[src/rtl/pipe_adder_pkg.sv]
// Shared arithmetic defaults for the segmented pipelined adder.
// Operand width and per-stage segment width live here.
package pipe_adder_pkg;

  localparam int PA_WIDTH = 16;
  localparam int PA_SEG   = 4;

  function automatic logic ovf_of(
    input logic am,
    input logic bm,
    input logic sm
  );
    return (am == bm) && (sm != am);
  endfunction

endpackage

[src/rtl/adder_slice.sv]
// One SEG-bit registered add stage with carry in/out.
// Holds its result and carry while the enable is low.
module adder_slice #(
  parameter int W = 4
) (
  input  logic         clk,
  input  logic         rst_n,
  input  logic         i_en,
  input  logic [W-1:0] i_a,
  input  logic [W-1:0] i_b,
  input  logic         i_cin,
  output logic [W-1:0] o_sum,
  output logic         o_cout
);

  logic [W:0]   w_add;
  logic [W-1:0] r_sum;
  logic         r_cout;

  assign w_add = {1'b0, i_a} + {1'b0, i_b}
               + {{W{1'b0}}, i_cin};

  always_ff @(posedge clk or negedge rst_n) begin
    if (!rst_n) begin
      r_sum  <= '0;
      r_cout <= 1'b0;
    end else if (i_en) begin
      r_sum  <= w_add[W-1:0];
      r_cout <= w_add[W];
    end
  end

  assign o_sum  = r_sum;
  assign o_cout = r_cout;

endmodule

[src/rtl/pipe_adder.sv]
// Segmented pipelined add/sub with valid/ready flow control.
// Stage k adds slice k; operands are skewed in, results deskewed out.
module pipe_adder
  import pipe_adder_pkg::*;
#(
  parameter int WIDTH = PA_WIDTH,
  parameter int SEG   = PA_SEG
) (
  input  logic             clk,
  input  logic             rst_n,
  input  logic             in_valid,
  output logic             in_ready,
  input  logic [WIDTH-1:0] a,
  input  logic [WIDTH-1:0] b,
  input  logic             cin,
  input  logic             sub,
  output logic             out_valid,
  input  logic             out_ready,
  output logic [WIDTH-1:0] sum,
  output logic             cout,
  output logic             ovf
);

  localparam int STAGES = WIDTH / SEG;

  if ((WIDTH % SEG) != 0 || WIDTH < SEG) begin : g_chk
    $error("pipe_adder: WIDTH must be a nonzero multiple of SEG");
  end

  logic                         w_en;
  logic [WIDTH-1:0]             w_beff;
  logic                         w_ceff;
  logic [STAGES-1:0]            r_v;
  logic [STAGES-1:0][SEG-1:0]   w_sa;
  logic [STAGES-1:0][SEG-1:0]   w_sb;
  logic [STAGES-1:0][SEG-1:0]   w_sl;
  logic [STAGES-1:0][SEG-1:0]   w_so;
  logic [STAGES:0]              w_c;
  logic                         r_amsb;
  logic                         r_bmsb;

  // One global enable freezes the whole pipe on a stalled output.
  assign w_en      = !r_v[STAGES-1] | out_ready;
  assign in_ready  = w_en;
  assign out_valid = r_v[STAGES-1];

  assign w_beff = sub ? ~b : b;
  assign w_ceff = sub ? ~cin : cin;
  assign w_c[0] = w_ceff;

  always_ff @(posedge clk or negedge rst_n) begin
    if (!rst_n) begin
      r_v <= '0;
    end else if (w_en) begin
      r_v <= (r_v << 1) | STAGES'(in_valid);
    end
  end

  for (genvar k = 0; k < STAGES; k++) begin : g_stage
    localparam int D = STAGES - 1 - k;

    if (k == 0) begin : g_nosk
      assign w_sa[k] = a[SEG-1:0];
      assign w_sb[k] = w_beff[SEG-1:0];
    end else begin : g_sk
      logic [SEG-1:0] r_ad [k];
      logic [SEG-1:0] r_bd [k];

      always_ff @(posedge clk or negedge rst_n) begin
        if (!rst_n) begin
          for (int d = 0; d < k; d++) begin
            r_ad[d] <= '0;
            r_bd[d] <= '0;
          end
        end else if (w_en) begin
          r_ad[0] <= a[k*SEG +: SEG];
          r_bd[0] <= w_beff[k*SEG +: SEG];
          for (int d = 1; d < k; d++) begin
            r_ad[d] <= r_ad[d-1];
            r_bd[d] <= r_bd[d-1];
          end
        end
      end

      assign w_sa[k] = r_ad[k-1];
      assign w_sb[k] = r_bd[k-1];
    end

    adder_slice #(
      .W(SEG)
    ) u_slice (
      .clk    (clk),
      .rst_n  (rst_n),
      .i_en   (w_en),
      .i_a    (w_sa[k]),
      .i_b    (w_sb[k]),
      .i_cin  (w_c[k]),
      .o_sum  (w_sl[k]),
      .o_cout (w_c[k+1])
    );

    if (D == 0) begin : g_nods
      assign w_so[k] = w_sl[k];
    end else begin : g_ds
      logic [SEG-1:0] r_sd [D];

      always_ff @(posedge clk or negedge rst_n) begin
        if (!rst_n) begin
          for (int d = 0; d < D; d++) begin
            r_sd[d] <= '0;
          end
        end else if (w_en) begin
          r_sd[0] <= w_sl[k];
          for (int d = 1; d < D; d++) begin
            r_sd[d] <= r_sd[d-1];
          end
        end
      end

      assign w_so[k] = r_sd[D-1];
    end
  end

  // Operand sign bits travel with the top slice for overflow.
  always_ff @(posedge clk or negedge rst_n) begin
    if (!rst_n) begin
      r_amsb <= 1'b0;
      r_bmsb <= 1'b0;
    end else if (w_en) begin
      r_amsb <= w_sa[STAGES-1][SEG-1];
      r_bmsb <= w_sb[STAGES-1][SEG-1];
    end
  end

  assign sum  = w_so;
  assign cout = w_c[STAGES];
  assign ovf  = ovf_of(r_amsb, r_bmsb, sum[WIDTH-1]);

endmodule

[config.mk]
export PLATFORM = ihp-sg13g2
export DESIGN_NAME = pipe_adder
export DESIGN_NICKNAME = d
export VERILOG_FILES = /design/src/rtl/pipe_adder_pkg.sv /design/src/rtl/adder_slice.sv /design/src/rtl/pipe_adder.sv
export SDC_FILE = /design/constraint.sdc
export NUM_CORES = 1
export LEC_CHECK = 0
export BUFFER_PORTS_ARGS = -buffer_cell sg13g2_buf_2
export CORE_MARGIN = 24
export CORE_UTILIZATION = 35
export CTS_BUF_LIST = sg13g2_buf_4
export CTS_CLUSTER_SIZE = 5
export DETAILED_ROUTE_END_ITERATION = 10
export HOLD_SLACK_MARGIN = 0.15
export SLEW_MARGIN = 0
export SYNTH_ARGS = -nofsm -noshare
export SYNTH_HDL_FRONTEND = slang
export SYNTH_SLANG_ARGS = --single-unit
[constraint.sdc]
create_clock -name clk -period 1.05 [get_ports clk]
set_input_delay 0.0525 -clock clk [delete_from_list [all_inputs] [get_ports clk]]
set_output_delay 0.0525 -clock clk [all_outputs]
set_load 0.02 [all_outputs]
* Word level (Yosys, flattened, before mapping)
Cells that the tools add are included.
W data, S select, Z words.
** Word-level totals
- Flip-flop bits (word level) :: 98
- Input port bits :: 38
- Output and inout bits :: 20
- Word-level logic and storage cells :: 47
** Cells by class
- Add/sub/neg operators :: 8
- Eq/ne operators :: 2
- Muxes and demuxes :: 2
- Bitwise logic cells :: 4
- Reduce and logical (&&, ||, !) cells :: 2
** Operator list (count)
- $add A4 B4 Y5 :: 4
- $add A5 B1 Y5 :: 4
- $mux W16 :: 1
- $not A16 Y16 :: 1
- $or A4 B1 Y4 :: 1
- $eq A1 B1 Y1 :: 1
- $logic_and A1 B1 Y1 :: 1
- $logic_not A1 Y1 :: 1
- $mux W1 :: 1
- $ne A1 B1 Y1 :: 1
- $not A1 Y1 :: 1
- $or A1 B1 Y1 :: 1

* Logic depth before layout (Yosys ltp)
- Word-level depth :: 4
- Gate-level depth with buffers :: 6
- Gate-level depth less buffers :: 6

* Cells and area by module
Synthesis repeated with hierarchy kept, for this count alone.
** Second synthesis, totals
- Cells, all modules :: 368
- Area total of the unflattened synthesis :: 8467.8 um^2
** By module, submodules not included
- pipe_adder :: instances 1, cells each 196, area each 5775.2 um^2, sequential area each 3821.1 um^2
- adder_slice :: instances 4, cells each 43, area each 673.1 um^2, sequential area each 244.9 um^2

* Worst setup path after synthesis
OpenSTA, ideal clock, no wires.
- Kind :: register to register
- Start :: register r_v[3]
- End :: register g_stage[1].g_sk.r_ad[2] (netlist name)
- Setup time :: 129 ps
- Arrival time :: 903 ps
- Data required time :: 921 ps
- Slack :: 18 ps
- Cell stages (with the launch flop) :: 7
- Path buffers :: 3
- Period minus slack after synthesis :: 1032 ps
- Cells stage by stage :: dfrbpq_1 nor2b_1 buf_1 inv_1 buf_2 buf_2 o21ai_1
** On the way
- Cells in the longest elaborated chain, start to end :: 2
** RTL lines
- from (decl) :: RTL line pipe_adder.sv:33 : logic [STAGES-1:0] r_v;
- from (signal assigned) :: RTL line pipe_adder.sv:55 : r_v <= (r_v << 1) | STAGES'(in_valid);
- $logic_not A1 Y1 :: RTL line pipe_adder.sv:43 : assign w_en = !r_v[STAGES-1] | out_ready;
- $or A1 B1 Y1 :: RTL line pipe_adder.sv:43
- via in_ready :: RTL line pipe_adder.sv:12 : output logic in_ready,
- to (signal, indexed assignment) :: RTL line pipe_adder.sv:79 : r_ad[d] <= r_ad[d-1];
- to (decl) :: RTL line pipe_adder.sv:66 : logic [SEG-1:0] r_ad [k];
The timed path passes the listed nets, and every way through them passes these cells.
A chain may end at the register's enable or synchronous reset.

* Worst setup path in the final report
- Start :: register g_stage[3].g_sk.r_bd[0] (netlist name)
- End :: register g_stage[3].u_slice.r_cout
** On the way
- Cells in the longest elaborated chain, start to end :: 2
** RTL lines
- from (decl) :: RTL line pipe_adder.sv:67 : logic [SEG-1:0] r_bd [k];
- from (signal, indexed assignment) :: RTL line pipe_adder.sv:80 : r_bd[d] <= r_bd[d-1];
- $add A4 B4 Y5 :: RTL line adder_slice.sv:20 : assign w_add = {1'b0, i_a} + {1'b0, i_b}
- $add A5 B1 Y5 :: RTL line adder_slice.sv:21 : + {{W{1'b0}}, i_cin};
- to (signal assigned) :: RTL line adder_slice.sv:29 : r_cout <= w_add[W];
- to (decl) :: RTL line adder_slice.sv:18 : logic r_cout;
No other way between the ends.

==> results.json <==
{
  "worstPathCellList": "o21ai_1, a21oi_2, o21ai_1, o21ai_1, o21ai_1, nand3_1",
  "path_buf_inv": 0,
  "first_iter_violations": 153,
  "yosys-top-cells-area": "dfrbpq_1 (59%), mux2_1 (13%), xnor2_1 (5.9%)",
  "numCtsBuffers": 17,
  "min-delay-start": "b[2]",
  "post-route-drc-count": 0,
  "crit_slowest_cell": "dfrbpq_2",
  "required_ps": 1220,
  "rows": 39,
  "dp_hpwl_mm": 10.84,
  "taps": 0,
  "yosysUniqueCellTypes": 25,
  "routed_wirelength_mm": 14.32,
  "diodes": 0,
  "finalCritPeriodShare_pct": 104.3,
  "chipWidth_um": 200.4,
  "clockBufferDepth": 2,
  "slew_headroom_pct": 90.86,
  "fin_util_pct": 45.61,
  "via_per_inst": 5.657,
  "wire_per_inst_um": 25.22,
  "post-layout-total-power_mw": 13.41,
  "min_delay_path_depth": 5,
  "syn-cell-area_um2": 8129,
  "io_buffers": 57,
  "fin_worst_skew_ps": 8.598,
  "multiInputGateArea_um2": 3130,
  "worst_setup_path_end_kind": "flip-flop",
  "grt_util_metal2_pct": 12.02,
  "r2r_cells": 6,
  "slew_viol_final": 0,
  "drt_pass1_iterations": 4,
  "floorplan.initialDensity_pct": 36.24,
  "die_height_um": 200.4,
  "start_kind": "flip-flop",
  "htree_levels": 4,
  "use_metal3_pct": 8.257,
  "grt_pass1_wl_mm": 22.80,
  "final_nets": 594,
  "nFillCells": 1275,
  "ys_warn_count": 1,
  "period_needed_ps": 1095,
  "path_clk_slew_ps": 50,
  "grt_pass1_vias": 3482,
  "synthesis.nets": 428,
  "grt_use_metal4_pct": 0,
  "ff_latch_area_um2": 4812,
  "holdPathEnd": "g_stage[0].u_slice.o_sum[3]$_DFFE_PN0P_",
  "grt_overflow": 0,
  "grt-busiest-layer": "Metal2",
  "coreArea_um2": 22430,
  "tightest_slew_ps": 229.1,
  "reg2reg_to": "g_stage[3].u_slice.o_cout$_DFFE_PN0P_",
  "mostFrequentLayoutCells": "dfrbpq_1 (92), buf_2 (65), mux2_1 (59)",
  "violations": "fanout limit, setup timing",
  "grt_max_degree": 17,
  "power_density_nw_per_um2": 1310,
  "drive_gt1_share_pct": 20.42,
  "r2r_setup_slack_ps": -50,
  "gp_congestion": 0.5053,
  "hold_class": "input pin to flip-flop",
  "antenna_left": 0,
  "maxCapViolations": 0,
  "io_pins": 58,
  "leakage_nw": 837.4,
  "crit_path_frequent_cell": "o21ai_1",
  "grtUsageTotal_pct": 4.971,
  "crit_path_max_incr_delay_ps": 200,
  "cp.arrival_ps": 1260,
  "path_class": "flip-flop to flip-flop",
  "status": "finished, violations left",
  "antenna_found_initial": 0,
  "seq_area_frac_synth_pct": 59.06,
  "yosys.area.top_type": "dfrbpq_1",
  "r2r-start": "g_stage[3].g_sk.r_bd[0]$_DFFE_PN0P_",
  "clock_sinks": 98,
  "finalWorstSetupSlack_ps": -45.17,
  "root_buffer": "buf_4",
  "via_count": 3213,
  "syn_inst": 390,
  "clk_latency_ps": 290,
  "max_freq_mhz": 913.1,
  "ir_drop_uv": 21180,
  "drv_fanout": 1,
  "die_area_um2": 40160,
  "hold_viol": 0,
  "yosysTopAreaCellShare_pct": 59.06,
  "ys_seq_elements": 98,
  "synth_area_per_cell_um2": 20.84,
  "cp_max_fo": 3,
  "area_growth_pct": 25.87,
  "timing.hold.ws_ps": 170.3,
  "setup_viol": 2,
  "layout_commonest_cell": "dfrbpq_1",
  "cp_top_family": "compound AO/OA/AOI/OAI gates",
  "cts_tree": "done",
  "rsz0062_at_grt": "yes"
}
==> how the worst max path moves through the flow <==
| stage | startpoint | depth (start not counted) | endpoint | slack [ps] |
|---|---|---|---|---|
| 5_1_grt | g_stage[2].u_slice.o_cout$_DFFE_PN0P_ | 7 | g_stage[3].u_slice.o_sum[3]$_DFFE_PN0P_ | -110 |
| 2_1_floorplan | r_v[3]$_DFFE_PN0P_ | 6 | g_stage[1].g_sk.r_ad[2]$_DFFE_PN0P_ | 20 |
| 4_1_cts | g_stage[2].u_slice.o_cout$_DFFE_PN0P_ | 6 | g_stage[3].u_slice.o_cout$_DFFE_PN0P_ | -30 |
| 3_3_place_gp | r_v[3]$_DFFE_PN0P_ | 5 | g_stage[2].u_slice.o_sum[1]$_DFFE_PN0P_ | -3 |
| 6_report | g_stage[3].g_sk.r_bd[0]$_DFFE_PN0P_ | 6 | g_stage[3].u_slice.o_cout$_DFFE_PN0P_ | -50 |
| 3_5_place_dp | g_stage[2].u_slice.o_cout$_DFFE_PN0P_ | 6 | g_stage[3].u_slice.o_cout$_DFFE_PN0P_ | -40 |
==> state kept, by name, summed over array words and instances (netlist names) <==
name and count:
g_stage.g_sk.r_ad 24, g_stage.g_sk.r_bd 24, g_stage.g_ds.r_sd 16, g_stage.u_slice.o_sum 16, sum 8, g_stage.u_slice.o_cout 4
r_v 4, r_amsb 1, r_bmsb 1
==> kinds of logic (layout without fill, tap and decap cells) <==
logic type | Yosys count | count (layout) | share of synthesized area, %
AOI/OAI and AO/OA | 70 | 70 | 8.347
xor gates and xnor gates | 42 | 42 | 7.500
buffers and inverters | 34 | 212 | 3.080
DFF | 98 | 98 | 59.06
muxes | 59 | 59 | 13.17
and+or+nand+nor | 87 | 87 | 8.839
==> layer usage <==
layer / up-vias / wire, um / part of all wire, %
Metal1: 1754 / - / -
Metal2: 1420 / 7759 / 54
Metal3: 39 / 6394 / 45
Metal4: 0 / 170 / 1.2
Metal5: - / 0 / 0
==> cell type report <==
cell class | count | share of cell area (%)
clock inverters | 14 | 0.7448
flip-flops and latches | 98 | 47.03
multi-input cells | 258 | 30.59
repair buffers | 172 | 18.69
clock buffers | 17 | 2.412
inverters | 9 | 0.5320
==> timing repair <==
action | CTS | global route
setup buffers | 5 | 9
gates resized for setup | 8 | 23
hold endpoints to repair | 37 | 0
endpoints found under the setup margin | 31 | 18
hold buffers | 37 | 0
cloned | 0 | 0
pin swaps | 7 | 21
==> through the flow <==
stage	setup TNS (ps)	worst slack (ps)	instances	cell area, um^2
2_1_floorplan	0	17.86	390	8129
3_3_place_gp	-3.459	-3.459	491	9097
3_5_place_dp	-80.67	-37.26	491	9097
4_1_cts	-45.85	-28.89	564	10090
5_1_grt	-419.6	-111.1	568	10230
6_report	-89.33	-45.17	568	10230
==> synth_stat cells, drive strengths merged <==
library cell / n
xor2: 9
o21ai: 46
nor2b: 3
or3: 1
nand2b: 5
nor2: 19
and3: 3
xnor2: 33
or2: 1
inv: 9
a221oi: 3
and2: 7
nor3: 10
mux2: 59
a21o: 6
nand3b: 2
a22oi: 3
buf: 25
nor4: 1
a21oi: 12
dfrbpq: 98
nand2: 33
nand3: 2
==> power breakdown <==
group | total [mW] | internal (mW) | switching [mW]
Combinational | 4.00 | 2.25 | 1.75
Sequential | 7.94 | 7.28 | 0.659
Clock | 1.47 | 0.633 | 0.836
Total | 13.4 | 10.2 | 3.24
==> worst min-delay path, stage by stage <==
cell and delay [ps]:
buf_2 80, nor2_1 70, nor3_1 50, o21ai_1 90, nand3b_1 70
No activity file was read; power rests on OpenSTA's default activity.
